--- src/rtl/axis_rr_arbiter_mux_pkg.sv ---
// Shared types and helpers for the round-robin AXI4-Stream arbiter/mux family.
// The helpers work on a fixed 32-bit request space so a single function serves every channel count.
package axis_rr_arbiter_mux_pkg;

  localparam int unsigned MAX_CH    = 32;
  localparam int unsigned MAX_IDX_W = 5;

  typedef enum logic {
    IDLE = 1'b0,
    BUSY = 1'b1
  } arb_state_e;

  function automatic logic [MAX_IDX_W-1:0] onehot_to_idx(input logic [MAX_CH-1:0] onehot);
    logic [MAX_IDX_W-1:0] idx;
    idx = '0;
    for (int i = 0; i < MAX_CH; i++) begin
      if (onehot[i]) idx = idx | MAX_IDX_W'(i);
    end
    return idx;
  endfunction

  // Bits strictly above last_ptr: the requesters that outrank everyone else this round.
  function automatic logic [MAX_CH-1:0] rr_mask(input logic [MAX_IDX_W-1:0] last_ptr);
    return ~({MAX_CH{1'b1}} >> (MAX_IDX_W'(MAX_CH - 1) - last_ptr));
  endfunction

endpackage

--- src/rtl/axis_rr_arbiter.sv ---
// Combinational rotating-priority arbiter: the first requester after last_ptr wins,
// wrapping modulo REQ_NUM.
module axis_rr_arbiter
  import axis_rr_arbiter_mux_pkg::*;
#(
  parameter  int unsigned REQ_NUM = 8,
  localparam int unsigned IDX_W   = $clog2(REQ_NUM)
) (
  input  logic [REQ_NUM-1:0] req,
  input  logic [IDX_W-1:0]   last_ptr,
  output logic [REQ_NUM-1:0] grant,
  output logic [IDX_W-1:0]   grant_idx,
  output logic               grant_vld
);

  logic [REQ_NUM-1:0] masked;
  logic [REQ_NUM-1:0] pick;

  always_comb begin
    masked    = req & REQ_NUM'(rr_mask(MAX_IDX_W'(last_ptr)));
    // Fall back to the unmasked set when nobody sits above the pointer (wrap-around).
    pick      = (|masked) ? masked : req;
    grant     = pick & (~pick + REQ_NUM'(1));
    grant_idx = IDX_W'(onehot_to_idx(MAX_CH'(grant)));
    grant_vld = |req;
  end

endmodule

--- src/rtl/axis_round_robin_arbiter_mux.sv ---
// Packet-aware N:1 AXI4-Stream mux with an internal round-robin arbiter and a
// one-beat registered output stage.
module axis_round_robin_arbiter_mux
  import axis_rr_arbiter_mux_pkg::*;
#(
  parameter  int unsigned DATA_WIDTH  = 32,
  parameter  int unsigned CHANNEL_NUM = 8,
  parameter  int unsigned PACKET_MODE = 1,
  localparam int unsigned TKEEP_WIDTH = DATA_WIDTH / 8,
  localparam int unsigned IDX_W       = $clog2(CHANNEL_NUM)
) (
  input  logic                              clk_i,
  input  logic                              arst_n_i,
  input  logic [CHANNEL_NUM-1:0]            s_axis_tvalid,
  output logic [CHANNEL_NUM-1:0]            s_axis_tready,
  input  logic [CHANNEL_NUM*DATA_WIDTH-1:0] s_axis_tdata,
  input  logic [CHANNEL_NUM*TKEEP_WIDTH-1:0] s_axis_tkeep,
  input  logic [CHANNEL_NUM-1:0]            s_axis_tlast,
  output logic                              m_axis_tvalid,
  input  logic                              m_axis_tready,
  output logic [DATA_WIDTH-1:0]             m_axis_tdata,
  output logic [TKEEP_WIDTH-1:0]            m_axis_tkeep,
  output logic                              m_axis_tlast,
  output logic [CHANNEL_NUM-1:0]            grant_o,
  output logic                              busy_o
);

  // Handshake: a beat moves on any port only in a cycle where valid and ready are both
  // high at the rising edge; valid never waits on ready, and a stalled master payload holds.

  arb_state_e state_q, state_d;

  logic [CHANNEL_NUM-1:0] grant_q;
  logic [IDX_W-1:0]       grant_idx_q;
  logic [IDX_W-1:0]       last_ptr_q;

  logic [CHANNEL_NUM-1:0] arb_grant;
  logic [IDX_W-1:0]       arb_idx;
  logic                   arb_vld;

  logic                   out_vld_q;
  logic [DATA_WIDTH-1:0]  out_data_q;
  logic [TKEEP_WIDTH-1:0] out_keep_q;
  logic                   out_last_q;

  logic                   sel_valid;
  logic [DATA_WIDTH-1:0]  sel_data;
  logic [TKEEP_WIDTH-1:0] sel_keep;
  logic                   sel_last;

  logic out_free;
  logic load_grant;
  logic beat_acc;
  logic pkt_done;

  axis_rr_arbiter #(
    .REQ_NUM (CHANNEL_NUM)
  ) u_arbiter (
    .req       (s_axis_tvalid),
    .last_ptr  (last_ptr_q),
    .grant     (arb_grant),
    .grant_idx (arb_idx),
    .grant_vld (arb_vld)
  );

  // AND-OR mux driven by the registered one-hot grant.
  always_comb begin
    sel_valid = 1'b0;
    sel_data  = '0;
    sel_keep  = '0;
    sel_last  = 1'b0;
    for (int i = 0; i < CHANNEL_NUM; i++) begin
      sel_valid = sel_valid | (s_axis_tvalid[i] & grant_q[i]);
      sel_data  = sel_data | (s_axis_tdata[i*DATA_WIDTH +: DATA_WIDTH] & {DATA_WIDTH{grant_q[i]}});
      sel_keep  = sel_keep | (s_axis_tkeep[i*TKEEP_WIDTH +: TKEEP_WIDTH] & {TKEEP_WIDTH{grant_q[i]}});
      sel_last  = sel_last | (s_axis_tlast[i] & grant_q[i]);
    end
  end

  assign out_free = !out_vld_q || m_axis_tready;

  always_ff @(posedge clk_i or negedge arst_n_i) begin
    if (!arst_n_i) state_q <= IDLE;
    else           state_q <= state_d;
  end

  always_comb begin
    state_d       = state_q;
    s_axis_tready = '0;
    load_grant    = 1'b0;
    beat_acc      = 1'b0;
    pkt_done      = 1'b0;
    case (state_q)
      IDLE: begin
        if (arb_vld) begin
          load_grant = 1'b1;
          state_d    = BUSY;
        end
      end
      BUSY: begin
        s_axis_tready = grant_q & {CHANNEL_NUM{out_free}};
        beat_acc      = sel_valid && out_free;
        if (beat_acc && ((PACKET_MODE == 0) || sel_last)) begin
          pkt_done = 1'b1;
          state_d  = IDLE;
        end
      end
      default: state_d = IDLE;
    endcase
  end

  // Reset parks the pointer on the last channel so channel 0 wins the first round.
  always_ff @(posedge clk_i or negedge arst_n_i) begin
    if (!arst_n_i) begin
      grant_q     <= '0;
      grant_idx_q <= '0;
      last_ptr_q  <= IDX_W'(CHANNEL_NUM - 1);
    end else if (load_grant) begin
      grant_q     <= arb_grant;
      grant_idx_q <= arb_idx;
    end else if (pkt_done) begin
      grant_q     <= '0;
      last_ptr_q  <= grant_idx_q;
    end
  end

  always_ff @(posedge clk_i or negedge arst_n_i) begin
    if (!arst_n_i) begin
      out_vld_q  <= 1'b0;
      out_data_q <= '0;
      out_keep_q <= '0;
      out_last_q <= 1'b0;
    end else if (beat_acc) begin
      out_vld_q  <= 1'b1;
      out_data_q <= sel_data;
      out_keep_q <= sel_keep;
      out_last_q <= sel_last;
    end else if (m_axis_tready) begin
      out_vld_q  <= 1'b0;
    end
  end

  assign m_axis_tvalid = out_vld_q;
  assign m_axis_tdata  = out_data_q;
  assign m_axis_tkeep  = out_keep_q;
  assign m_axis_tlast  = out_last_q;
  assign grant_o       = grant_q;
  assign busy_o        = (state_q == BUSY);

  ready_onehot_a: assert property (@(posedge clk_i) disable iff (!arst_n_i)
    $onehot0(s_axis_tready));

  out_stable_a: assert property (@(posedge clk_i) disable iff (!arst_n_i)
    (m_axis_tvalid && !m_axis_tready) |=> (m_axis_tvalid && $stable(m_axis_tdata) &&
                                          $stable(m_axis_tkeep) && $stable(m_axis_tlast)));

endmodule

--- config.mk ---
export PLATFORM = asap7
export DESIGN_NAME = axis_round_robin_arbiter_mux
export DESIGN_NICKNAME = d
export VERILOG_FILES = /design/src/rtl/axis_rr_arbiter_mux_pkg.sv /design/src/rtl/axis_rr_arbiter.sv /design/src/rtl/axis_round_robin_arbiter_mux.sv
export SDC_FILE = /design/constraint.sdc
export NUM_CORES = 1
export LEC_CHECK = 0
export ABC_AREA = 1
export CORE_ASPECT_RATIO = 0.8
export CORE_MARGIN = 1
export CORE_UTILIZATION = 30
export CORNER = BC
export DETAILED_ROUTE_END_ITERATION = 10
export DONT_BUFFER_PORTS = 1
export MAX_ROUTING_LAYER = M5
export SYNTH_ARGS = -nofsm -noshare
export SYNTH_HDL_FRONTEND = slang
export SYNTH_SLANG_ARGS = --single-unit
--- constraint.sdc ---
# times in ps, capacitances in fF
create_clock -name clk_i -period 240 [get_ports clk_i]
set_input_delay 24 -clock clk_i [delete_from_list [all_inputs] [get_ports clk_i]]
set_output_delay 24 -clock clk_i [all_outputs]
set_load 5 [all_outputs]
# After elaboration in Yosys (flattened, before gate mapping)

Cells that the tools add are included.

Add/sub/neg operators: 2
Shift-type cells: 1
Muxes and demuxes: 20
Bitwise gates (word level): 67
Reductions and logical operators: 9

Operators by type and width:

| operator                                          | number |
|---|---|
| bitwise AND 32 bit                                | 8 |
| OR 32 bit                                         | 7 |
| bitwise AND 4 bit                                 | 8 |
| 2-to-1 mux 8 bit                                  | 4 |
| right shift 32 x 5 -> 8 bit, first input constant | 1 |
| OR 4 bit                                          | 7 |
| bitwise AND 8 bit                                 | 3 |
| bitwise AND 1 bit                                 | 16 |
| inverter 8 bit                                    | 2 |
| OR reduction 8 bit                                | 2 |
| OR 1 bit                                          | 14 |
| 2-to-1 mux 3 bit                                  | 4 |
| 2-to-1 mux 1 bit                                  | 9 |
| adder 8 x 1 -> 8 bit, second input constant       | 1 |
| subtractor 1 x 4 -> 5 bit, first input constant   | 1 |
| 2-to-1 mux 2 bit                                  | 2 |
| nonzero test 2 bit                                | 2 |
| logical AND 1 bit                                 | 2 |
| inverter 1 bit                                    | 2 |
| case mux 1 bit (2 select lines)                   | 1 |
| AND reduction 2 bit                               | 1 |
| logical NOT 1 bit                                 | 1 |
| logical OR 1 bit                                  | 1 |

Flip-flop bits (word level): 53
Input port bits: 307
Output and inout bits: 55
Logic and storage cells: 107

# Logic depth before layout (Yosys ltp)

Gate-level depths: netlist of the first run.

Depth after elaboration: 16
Gate-level depth with buffers: 13

# Cells and area by module

A second synthesis of the first run with hierarchy kept.

Cell total of the unflattened synthesis: 681
Area total of the unflattened synthesis: 78.222 um2

By module, submodules not included:

| module                       | instances | cells each | area an instance (um2) |
|---|---|---|---|
| axis_round_robin_arbiter_mux | 1         | 618        | 71.777 |
| axis_rr_arbiter              | 1         | 63         | 6.444 |

# Worst setup path after synthesis of the first run

OpenSTA, ideal clock, no wires.

Path kind: reg2reg
Start point: reg last_ptr_q[1]
End point: reg grant_idx_q[2]
Arrival: 204.2 ps
Required time: 225.0 ps
Setup slack: 20.9 ps
Cell stages (with the launch flop): 13
Cell sequence: DFFASRHQNx1 -> NAND2x2 -> AOI21x1 -> NOR2x2 -> INVx4 -> NOR2x2 -> NAND2x2 -> INVx3 -> NOR2x2 -> NAND2x2 -> NOR2x1 -> NOR2x1 -> AOI21x1

Cells in the longest elaborated chain, start to end: 13

RTL lines:

| what                          | RTL line                            | source |
|---|---|---|
| start: declaration            | axis_round_robin_arbiter_mux.sv:35  | `logic [IDX_W-1:0] last_ptr_q;` |
| start signal: assignment      | axis_round_robin_arbiter_mux.sv:117 | `last_ptr_q <= IDX_W'(CHANNEL_NUM - 1);` |
| start signal: assignment      | axis_round_robin_arbiter_mux.sv:123 | `last_ptr_q <= grant_idx_q;` |
| subtractor 1 x 4 -> 5 bit *   | axis_rr_arbiter_mux_pkg.sv:24       | `return ~({MAX_CH{1'b1}} >> (MAX_IDX_W'(MAX_CH - 1) - last_ptr));` |
| right shift 32 x 5 -> 8 bit * | axis_rr_arbiter_mux_pkg.sv:24       |  |
| inverter 8 bit *              | axis_rr_arbiter_mux_pkg.sv:24       |  |
| bitwise AND 8 bit *           | axis_rr_arbiter.sv:20               | `masked = req & REQ_NUM'(rr_mask(MAX_IDX_W'(last_ptr)));` |
| OR reduction 8 bit            | axis_rr_arbiter.sv:22               | `pick = (\|masked) ? masked : req;` |
| 2-to-1 mux 8 bit *            | axis_rr_arbiter.sv:22               |  |
| inverter 8 bit                | axis_rr_arbiter.sv:23               | `grant = pick & (~pick + REQ_NUM'(1));` |
| adder 8 x 1 -> 8 bit          | axis_rr_arbiter.sv:23               |  |
| bitwise AND 8 bit *           | axis_rr_arbiter.sv:23               |  |
| 2-to-1 mux 3 bit (3 in a row) | axis_rr_arbiter_mux_pkg.sv:17       | `if (onehot[i]) idx = idx \| MAX_IDX_W'(i);` |
| 2-to-1 mux 3 bit *            | axis_rr_arbiter_mux_pkg.sv:17       |  |
| end signal: assignment        | axis_round_robin_arbiter_mux.sv:120 | `grant_idx_q <= arb_idx;` |
| end: declaration              | axis_round_robin_arbiter_mux.sv:34  | `logic [IDX_W-1:0] grant_idx_q;` |

Mark *: on every way between the ends. The rest lies on a longest branch, timed or not.
A chain may end at the register's enable or synchronous reset.

# Worst setup path after layout of the first run

Start point: reg last_ptr_q[2]
End point: reg grant_idx_q[2]

Same word-level chain as after synthesis.

==> impl_summary.md, run 1 <==
Placed design
The final weighted congestion of routability-driven global placement is 0.635. The count of buffers added on input and output ports is 0. The HPWL after detailed placement is 1.90 mm. The worst setup slack after placement is 8.86 ps.

Min path
The tightest min-delay check is of the input port to flip-flop type.

Clock network
After clock tree synthesis, the clock-pin slew on the worst setup and hold paths is 23 ps. The clock passes through at most 2 buffers. The clock latency of the later-clocked register in the worst-skew pair is 45 ps.

The master cell of the clock root buffer is BUFx4_ASAP7_75t_R. The depth of the CTS H-tree is 2. For this design, the sink count on the clock tree is 53. TritonCTS built the clock tree. Buffers inserted during clock tree synthesis total 5.

Routing
The via-per-instance ratio is 8.94. The final layout contains routed wiring with a total length of 2.41 mm. The detailed-router iteration count before antenna repair is 3.

The count of antenna-violating nets left after detailed routing is 0. After detailed routing, the number of remaining DRC violations is 0. Dividing the detail-routed wire length by the instance count gives 3.67 µm. The number of vias in the routed layout is 5874. The first routing iteration left 123 violations.

Timing
Setup violations remaining at the end of the flow were counted as 0. Static timing analysis puts the maximum clock frequency at 4420 MHz. Between clock sinks in the finished design, the worst skew comes to 2.85 ps.

Dividing the final minimum period by the clock period gives 0.943. The worst-margin pin slew is 192 ps. The worst-case headroom to the max-slew limit is 0.400. Counting I/O delays and the setup requirement, the final critical path takes 226 ps. The count of pins over their slew limit is 0. After layout, the worst setup slack is 13.7 ps. Setup repair after global routing left no endpoint under its margin. The setup TNS is 0 ps. The number of hold violations in the final report is 0.

Setup path
The largest single stage delay on the critical path is 42 ps. The required time of the worst setup path is 274 ps. In this run the worst path has a maximum fanout of 6. In this design, the critical path's most frequently occurring cell is NOR2x2_ASAP7_75t_R. The largest individual stage delay along the critical path comes from the cell DFFASRHQNx1_ASAP7_75t_R. The worst setup path category is flip-flop to flip-flop.

The signal on the critical path passes through BUFx3 > NOR2x2 > AOI21x1 > NOR2x2 > NAND2x2 > NOR2x2 > NAND2x2 > INVx3 > NOR2x2 > NAND2x2 > NOR2x1 > NOR2x1 > AOI21x1. The element type at the critical path end is a flip-flop. STA classifies the critical path startpoint as a flip-flop.

The data arrival time of the critical path is 260 ps.

Power and ir drop
The share of total power dissipated in combinational logic is 0.718. The clock network fraction of total power is 0.065. Of the total power, registers draw 0.217. The switching share of power is 0.504. In this run the power density over the cells is 39300 mW/mm². For this design the total switching power over the nets is 1430 µW.

The total internal power is 1400 µW. IR analysis of the VDD net gives a maximum drop of 11.2 mV. The analysis attributes to cell leakage a power of 0.0362 µW.

Synth
Synthesis handed over a netlist of 515 instances. Of the post-synthesis cell area, the dominant cell type holds 0.301. The count of warnings emitted by yosys is 1.

The number of synthesized register bits is 53. The fraction of the yosys area taken by sequential cells is 0.301. In this run, distinct cell masters in the synthesized netlist total 30.

By area the synthesized netlist is led by DFFASRHQNx1_ASAP7_75t_R (30%), AO22x1_ASAP7_75t_R (27%), NOR2x1_ASAP7_75t_R (6.8%). The most repeated cell in the gate-level netlist after synthesis is AO22x1_ASAP7_75t_R. The average instance area after synthesis is 0.129 µm². Of all flip-flops after synthesis, the portion carrying an async set or reset was 1.00. Summing every instance area after synthesis gives 66.7 µm².

Among all flip-flop cells after synthesis, the most frequent one is DFFASRHQNx1_ASAP7_75t_R. Of all cell types, the one taking the most synthesized area is DFFASRHQNx1_ASAP7_75t_R. Counting instances in the post-synthesis netlist gives the leading cell types as AO22x1_ASAP7_75t_R (137), INVx1_ASAP7_75t_R (65), DFFASRHQNx1_ASAP7_75t_R (53).

Final layout
The layout overhead on the synthesized area is 7.90%. In the final layout, the share of cells above drive strength 1 is 0.118. The diode insertion count for antenna repair is 0. The net count reported at finish is 866.

Global route
Entering global routing, the biggest net connects 54 pins. The first global-routing pass estimated 3.31 mm of wire. For this run, the total global-route usage over all layers was measured as 0.123. The number of global-route vias before repair is 5832. The remaining global-route overflow is 0.

Floorplanning
The die is 15.3 µm tall. The placeable core region is 220 µm². The chip width is 18.7 µm. The overall die area is 286 µm². 362 I/O pins were placed. In this run the core area contains 49 standard-cell rows.

The starting density of the core is 0.303.

Run status
The flow ran to the end, and the final reports show no timing, DRC or antenna violations.

Run
The number of maximum-capacitance constraint violations is 0.
==> final timing paths <==
path	endpoint	cells after the start	slack, ps	start
max	grant_idx_q[2]	13	14	last_ptr_q[2]
min	grant_idx_q[1]	5	3	s_axis_tvalid[1]
max reg2reg	grant_idx_q[2]	13	14	last_ptr_q[2]
min reg2reg	grant_o[1]	1	43	grant_o[1]
max in group asynchronous	last_ptr_q[0]	1	164	arst_n_i
min in group asynchronous	grant_o[0]	1	13	arst_n_i
==> registers in the layout, indices dropped and copies added, names as in the netlist <==
name,count
m_axis_tdata,32
m_axis_tlast,1
busy_o,1
grant_o,8
last_ptr_q,3
m_axis_tvalid,1
m_axis_tkeep,4
grant_idx_q,3
==> routing by layer <==
layer / vias to the layer above / global-route usage / wire, µm / share of wire
M4: 285 / 0.0578 / 401 / 0.17
M5: 0 / 0.0491 / 297 / 0.12
M7: - / - / 0 / 0
M6: 0 / - / 0 / 0
M2: 2970 / 0.205 / 811 / 0.34
M1: 1941 / - / - / -
M3: 678 / 0.157 / 898 / 0.37
==> power by group through the flow <==
| stage | Clock, µW | Sequential (µW) | Combinational, µW |
|---|---|---|---|
| 2_1_floorplan | 0 | 610 | 1800 |
| 3_3_place_gp | 0 | 627 | 1980 |
| 3_5_place_dp | 0 | 626 | 2000 |
| 4_1_cts | 187 | 619 | 2020 |
| 5_1_grt | 196 | 622 | 2120 |
| 6_report | 183 | 614 | 2030 |
==> cells in the final DEF, fill, tap and decap left out, types with 9 or more instances in the layout <==
cell	netlist	final
BUFx2_ASAP7_75t_R	39	9
AO221x1_ASAP7_75t_R	14	14
AOI21x1_ASAP7_75t_R	12	12
NOR2x1_ASAP7_75t_R	52	51
TIEHIx1_ASAP7_75t_R	1	53
INVx1_ASAP7_75t_R	65	65
AO21x1_ASAP7_75t_R	43	43
BUFx3_ASAP7_75t_R	2	15
DFFASRHQNx1_ASAP7_75t_R	53	53
NAND2x1_ASAP7_75t_R	15	15
OR4x1_ASAP7_75t_R	32	32
AO22x1_ASAP7_75t_R	137	137
==> what timing repair did <==
action	in CTS	in global routing
setup endpoints to repair	0	1
setup buffers	0	1
hold endpoints to repair	62	0
hold buffers	8	0
resized for setup	0	0
==> cell families (layout without fill, tap and decap cells) <==
logic type             after synthesis  after routing  synth area share
buffers and inverters              111            103            0.0945
AOI/OAI and AO/OA                  230            230             0.425
other                                1             53          0.000656
and+or+nand+nor                    120            120             0.179
DFF                                 53             53             0.301
==> worst max-delay path, delay by kind of cell, from the launching register on <==
| kind | cells | cell delay [ps] |
|---|---|---|
| flops | 1 | 42 |
| simple gates | 9 | 116 |
| compound gates | 2 | 24 |
| buf+inv | 2 | 30 |
==> per-stage QoR <==
step / hold WS, ps / area [µm²] / power, µW / utilization / instances
floorplan: -1.79 / 68.9 / 2410 / - / 567
global route: 2.36 / 71.9 / 2930 / 0.327 / 657
finish: 2.58 / 71.9 / 2830 / 0.327 / 657
CTS: 0.835 / 71.8 / 2820 / 0.326 / 656
global placement: 11.5 / 70.4 / 2610 / 0.320 / 641
detailed placement: 10.5 / 70.4 / 2630 / 0.320 / 641
==> layout make-up <==
class	count	area, µm²
tap	98	2.86
multi-input combinational	350	40.3
sequential	53	20.1
timing repair buffer	27	2.48
fill	1015	148
tie	53	2.32
clock buffer	7	0.758
inverter	69	3.13
(Power assumes the default switching activity.)
==> run 2, diff against run 1 <==
GPL_TIMING_DRIVEN = 0   (was default)
SYNTH_HIERARCHICAL = 1   (was default)
SYNTH_MINIMUM_KEEP_SIZE = 0   (was default)
==> impl_summary.md, run 2 <==
Min path
In this run the worst hold path is classified as input port to flip-flop.

Synth
The xor and xnor area share after synthesis is 0. The most instantiated flip-flop cell in the synthesis netlist is DFFASRHQNx1_ASAP7_75t_R. The compound-cell area share of the yosys netlist is 0.237.

The average instance area after synthesis is 0.115 µm². The largest total area in the synthesized netlist belongs to NAND2x1_ASAP7_75t_R. The cell area after synthesis is 78.2 µm². During synthesis, Yosys emitted a total of 33 warnings.

By area, the combinational part of the netlist is dominated by simple AND/OR/NAND/NOR gates. Synthesis handed over a netlist of 681 instances. After synthesis, the cell types taking the most area are NAND2x1_ASAP7_75t_R (27%), DFFASRHQNx1_ASAP7_75t_R (26%), AOI22x1_ASAP7_75t_R (12%).

By count the netlist is led by NAND2x1_ASAP7_75t_R (243), INVx1_ASAP7_75t_R (68), AOI22x1_ASAP7_75t_R (63). The fraction of the yosys area taken by sequential cells is 0.257. Of the total synthesized cell area, the portion taken by full adders, half adders and majority gates is 0. The share of synthesized area in the top cell type comes to 0.272. The most common cell in the synthesized netlist is NAND2x1_ASAP7_75t_R. The number of synthesized register bits is 53. Of the total synthesized cell area, the portion taken by AND, OR, NAND and NOR gates is 0.423. The async set or reset register ratio after synthesis is 1.00. The post-synthesis cell type count is 25.

Placed design
Input and output buffers added on the ports amount to 0. The congestion estimate from routability-driven global placement came to 0.634. In this run the cell area measured after placement is 83.6 µm². The detailed placer's ending HPWL is 2.46 mm.

Power and ir drop
The post-layout total power is 3620 µW. The power density of the placed cells is 42100 mW/mm². The worst vdd rail ir drop is 6.04 mV.

The static power due to leakage is 0.0562 µW.

Floorplanning
During I/O placement, the number of pins put on the boundary was 362. The starting density of the core is 0.304. Measured along the y axis, the die boundary spans 16.4 µm. The overall die area is 330 µm². The number of cell rows is 53. The die is 20.1 µm wide. The core region is 257 µm².

Setup path
STA classifies the critical path endpoint as an output port. The worst setup path category is flip-flop to output port. Of all nets on the critical path, the largest fanout is 10. STA puts the critical path data required time at 216 ps. The data arrival time of the critical path is 210 ps.

Traced cell by cell, the critical path runs through INVx1 > BUFx3 > BUFx4f > AND2x2. The maximum cell stage delay along the critical path is 50 ps. The worst setup path is launched from a flip-flop. The slowest stage of the critical path belongs to the cell DFFASRHQNx1_ASAP7_75t_R. Across all register-to-register paths, the minimum setup slack is 10 ps.

Clock network
The buffer levels on the longest clock path is 2. The master cell of the clock root buffer is BUFx4_ASAP7_75t_R. TritonCTS built the clock tree. The depth of the CTS H-tree is 2. In this run, CTS created clock tree buffers numbering 5.

The later pin in the worst-skew pair is clocked with a latency of 47 ps. After clock tree synthesis, the clock-pin slew on the worst setup and hold paths is 25 ps. Clock tree synthesis found a total of 53 sinks.

Timing
The count of pins over their slew limit is 0. The number of hold violations in the final report came to 0. The final setup violation count is 0.

The final period demand of the worst path is 234 ps. Setup repair after global routing could not meet its margin everywhere. The worst-case headroom to the max-slew limit is 0.347.

The worst-margin pin slew is 209 ps. The final clock skew is 3.92 ps. In the finished design, the share of the clock period the worst path needs comes to 0.974. Timing would allow up to 4280 MHz.

Routing
The via-per-instance ratio is 7.87. The detailed-router iteration count before antenna repair is 4. The number of DRC markers after the initial detailed-route iteration is 136. The post-route M2 wirelength is 1.18 mm.

The number of vias in the routed layout is 6774. After detailed routing, the number of remaining DRC violations is 0. The routed wirelength normalized by instance count is 3.58 µm. The total detailed-routing wirelength is 3.09 mm. The count of antenna-violating nets left after detailed routing is 0. The amount of wire on M3 after detailed routing is 1.22 mm. In the detailed route, the total length drawn on M4 is 428 µm.

Final layout
The final instance area is 86.1 µm². The register with the most flip-flops in the layout has 32 of them. At the end of the flow the core is filled with cells to 0.334. The commonest non-fill, non-tap cell in the layout is NAND2x1_ASAP7_75t_R.

The diode insertion count for antenna repair is 0. The net count of the finished layout is 1061. The top cell types in the final layout, fill and taps aside, are NAND2x1_ASAP7_75t_R (242), INVx1_ASAP7_75t_R (65), AOI22x1_ASAP7_75t_R (63), AND3x1_ASAP7_75t_R (58). In the final layout, the share of cells above drive strength 1 is 0.183. The filler cell count in the final layout is 1357. From synthesis to final layout, the design area changed by 10.0%.

Global route
The number of global-route vias before repair came to 6368. The total routing usage reported by global routing is 0.141. The wire length of the first global-routing pass is 4.15 mm.

The remaining global-route overflow is 0. The pin count of the biggest net entering global routing is 54.

Run
The number of maximum-capacitance constraint violations is 0.

Run status
The run finished with clean final reports.
run 2: area by class of cell:
| type | count | area [µm²] | area share |
|---|---|---|---|
| multi-input combinational | 513 | 51.7 | 0.600 |
| sequential | 53 | 20.1 | 0.233 |
| buffer | 43 | 3.73 | 0.0434 |
| inverter | 71 | 3.19 | 0.0371 |
| tap | 106 | 3.09 | 0.0359 |
| tie | 53 | 2.32 | 0.0269 |
| timing repair buffer | 14 | 1.12 | 0.0130 |
| clock buffer | 6 | 0.685 | 0.00796 |
| clock inverter | 2 | 0.160 | 0.00186 |
run 2: critical path, delay by kind of cell, from the launching register on:
family | cells | cell delay [ps]
flops | 1 | 50
buf+inv | 3 | 79
simple gates | 1 | 27
run 2: final timing paths:
check | from | to | cells past startpoint
min | s_axis_tdata[253] | m_axis_tdata[29] | 4
min reg2reg | grant_idx_q[0] | last_ptr_q[0] | 1
max reg2reg | last_ptr_q[2] | grant_idx_q[2] | 12
min in group asynchronous | arst_n_i | m_axis_tdata[18] | 1
max in group asynchronous | arst_n_i | last_ptr_q[1] | 1
max | grant_o[4] | s_axis_tready[4] | 4
run 2: cell families after synthesis:
kind of cell	count (synthesis)
AND/OR/NAND/NOR	366
buffers and inverters	114
other	1
AO/OA/AOI/OAI	147
flip-flops	53
run 2: timing repair:
action,4_1_cts,5_1_grt
setup endpoints to repair,11,10
resized for setup,19,5
hold endpoints to repair,57,0
gates cloned,0,0
hold buffers,7,0
pin swaps,1,3
setup buffers,0,7
run 2: power breakdown:
group	internal, µW	switching [µW]
Combinational	1050	1650
Sequential	599	128
Clock	74.3	119
Total	1720	1900
run 2: metal layers:
metal  GRT usage  part of all wire
M3         0.190              0.40
M7             -                 0
M2         0.246              0.38
M5        0.0401             0.081
M6             -                 0
M4        0.0577              0.14
run 2: through the flow:
stage	cells	hold WS [ps]	setup WS (ps)	setup TNS [ps]
3_3_place_gp	839	8.41	1.40	0
2_1_floorplan	733	-1.79	14.8	0
3_5_place_dp	839	8.29	-1.53	-1.53
4_1_cts	854	2.50	1.33	0
6_report	861	3.20	6.28	0
5_1_grt	861	0.809	-1.05	-1.05
==> run 3, diff against run 2 <==
clock period = 220 ps   (was 240 ps; I/O delays follow)
==> impl_summary.md, run 3 (synthesis results as in run 2) <==
Run status
The run finished, with violations left. The checks that failed: setup timing.

Placed design
Once detailed placement completed, the half-perimeter wirelength came to 2.50 mm. The number of port buffers is 0. The final weighted congestion of routability-driven global placement is 0.657. The worst setup slack after placement is -11.4 ps.

Floorplanning
During I/O placement, the number of pins put on the boundary was 362. The overall die area is 330 µm². The number of cell rows is 53. The die is 16.4 µm tall. The chip width is 20.1 µm. The starting density of the core is 0.304. The placeable core region is 257 µm².

Power and ir drop
The power density of the placed cells is 46700 mW/mm². The total internal power is 2000 µW. Of the total power, the clock network draws 0.053.

The design draws 4110 µW. Of the total power, registers draw 0.192. The combinational cell fraction of total power is 0.755. The switching power is 2110 µW. In this run the static leakage power is 0.0592 µW. The switching share of power is 0.514. The worst vdd rail ir drop is 5.87 mV.

Setup path
The data arrival time of the critical path is 259 ps. Along the worst path, the maximum fanout reaches 7. The endpoint of the worst-slack reg-to-reg timing path is grant_idx_q[0]. The most frequent cell on the critical path is OAI21x1_ASAP7_75t_R. The worst setup path is captured at a flip-flop. The critical path in this run is classified as flip-flop to flip-flop. The worst register-to-register path has a depth of 12. The worst setup path is launched from a flip-flop. The origin of the critical flop-to-flop path is last_ptr_q[2]. The required time of the worst setup path is 256 ps.

The worst register-to-register path has a setup slack of -3 ps. The slowest stage of the critical path belongs to the cell DFFASRHQNx1_ASAP7_75t_R. The signal on the critical path passes through INVx3 > NOR2x2 > OAI21x1 > NAND2x2 > NOR3x2 > OAI21x1 > BUFx3 > INVx2 > NOR2x1 > AOI21x1 > NAND2x1 > AO21x1. The maximum cell stage delay along the critical path is 48 ps.

Routing
For this run, the detailed router's first-pass iteration total came to 4. The total detailed-routing wirelength is 3.15 mm. The number of vias in the routed layout is 6846.

In the detailed route, the total length drawn on M4 is 479 µm. The number of DRC markers after the initial detailed-route iteration is 174. The count of nets left with antenna violations once routing finished came out at 0. Dividing the detail-routed wire length by the instance count gives 3.61 µm.

The top routing layer in use is M5. The post-route M2 wirelength is 1.15 mm. The via-per-instance ratio is 7.84. The amount of wire on M3 after detailed routing is 1.28 mm. The post-route DRC violation count is 0.

Min path
The worst hold path begins at s_axis_tdata[11]. The path class of the tightest hold or removal check is input port to flip-flop. The number of stages on the worst hold path is 4.

For hold timing, the worst endpoint is m_axis_tdata[11].

Clock network
TritonCTS built the clock tree. The longest clock path from root to sink contains 2 buffers. The master cell of the clock root buffer is BUFx4_ASAP7_75t_R. The depth of the CTS H-tree is 2. The total clock buffers created by CTS is 5. Clock-pin slew was measured on the worst setup and hold paths at 23 ps. The clock drives 53 sinks.

The clock latency of the later-clocked register in the worst-skew pair is 46 ps.

Final layout
Leaving out fill and tap cells, the most frequent cells in the layout are NAND2x1_ASAP7_75t_R (242), AOI22x1_ASAP7_75t_R (63), INVx1_ASAP7_75t_R (61), AND3x1_ASAP7_75t_R (58). The share of the core filled with cells in the final layout is 0.342. Compared with the post-synthesis result, the final layout area differs by 12.6%. The proportion of layout cells with a drive suffix above 1 is 0.201. Leaving out fill and tap cells, the most frequent cell in the layout is NAND2x1_ASAP7_75t_R. 0 antenna diodes ended up in the layout. The register with the most flip-flops in the layout has 32 of them. The net count reported at finish is 1073.

Timing
Setup repair after global routing could not meet its margin everywhere. Final hold analysis gives a worst-case slack of 1.99 ps. Static timing analysis puts the maximum clock frequency at 4490 MHz. The worst setup slack after layout is -2.86 ps.

The final clock skew is 3.18 ps. After layout, the minimum clock period comes to 223 ps. The post-route fraction of the period consumed by the critical path is 1.01. The final setup violation count is 4. The number of hold violations in the final report is 0. The count of pins over their slew limit is 0. The worst pin sits at a relative slew slack of 0.337. The worst-margin pin slew is 212 ps.

Global route
The total routing usage reported by global routing is 0.144. The number of global-route vias before repair is 6553. The pin count of the biggest net entering global routing is 54. The wire length of the first global-routing pass is 4.24 mm.

The remaining global-route overflow is 0.

Run
The tool flagged a number of max-cap violations equal to 0.
## run 3: cell count changes in the layout (fill, tap and decap cells not counted), sizes merged
cell / delta
BUF: +12
## run 3: layout make-up
cell class                      count  area, µm²
Sequential cell                    53       20.1
Buffer                             41       4.16
Multi-Input combinational cell    513       51.7
Clock buffer                        6      0.744
Tap cell                          106       3.09
Tie cell                           53       2.32
Fill cell                        1276        169
Timing Repair Buffer               28       2.54
Inverter                           71       3.28
Clock inverter                      2      0.146
## run 3: power by group through the flow
stage          clock network [µW]  registers, µW  logic [µW]
2_1_floorplan                   0            787        2500
3_3_place_gp                    0            801        2880
3_5_place_dp                    0            803        2890
4_1_cts                       223            786        3000
5_1_grt                       234            797        3230
6_report                      219            789        3110
## run 3: how the worst max path moves through the flow
| stage | slack [ps] | end | start | cells past startpoint |
|---|---|---|---|---|
| 2_1_floorplan | 2 | grant_idx_q[2] | last_ptr_q[2] | 12 |
| 3_3_place_gp | -10 | grant_idx_q[2] | last_ptr_q[2] | 12 |
| 3_5_place_dp | -11 | grant_idx_q[2] | last_ptr_q[2] | 12 |
| 4_1_cts | -3 | grant_o[6] | last_ptr_q[2] | 12 |
| 5_1_grt | -12 | grant_idx_q[0] | last_ptr_q[2] | 12 |
| 6_report | -3 | grant_idx_q[0] | last_ptr_q[2] | 12 |
## run 3: what timing repair did
action	4_1_cts	5_1_grt
hold buffers	5	1
resized for setup	37	16
setup buffers	12	10
setup endpoints to repair	39	48
pin swaps	7	10
hold endpoints to repair	55	1
## run 3: per-stage QoR
| stage | TNS [ps] | cells | instance area (µm²) |
|---|---|---|---|
| after global routing | -74.2 | 873 | 88.1 |
| after CTS | -5.71 | 863 | 86.6 |
| final | -7.98 | 873 | 88.1 |
| after floorplan | 0 | 733 | 80.5 |
| after detailed placement | -64.8 | 839 | 83.6 |
| after global placement | -56.2 | 839 | 83.6 |
## run 3: per-layer routing
metal	global-route usage	vias up
M2	0.245	3543
M7	-	-
M5	0.0379	0
M3	0.199	742
M6	-	0
M1	-	2346
M4	0.0612	215
## run 3: critical path, delay by kind of cell, from the launching register on
family                 cells  cell delay, ps
and+or+nand+nor            5              65
DFF                        1              48
AOI/OAI and AO/OA          4              55
buffers and inverters      3              38
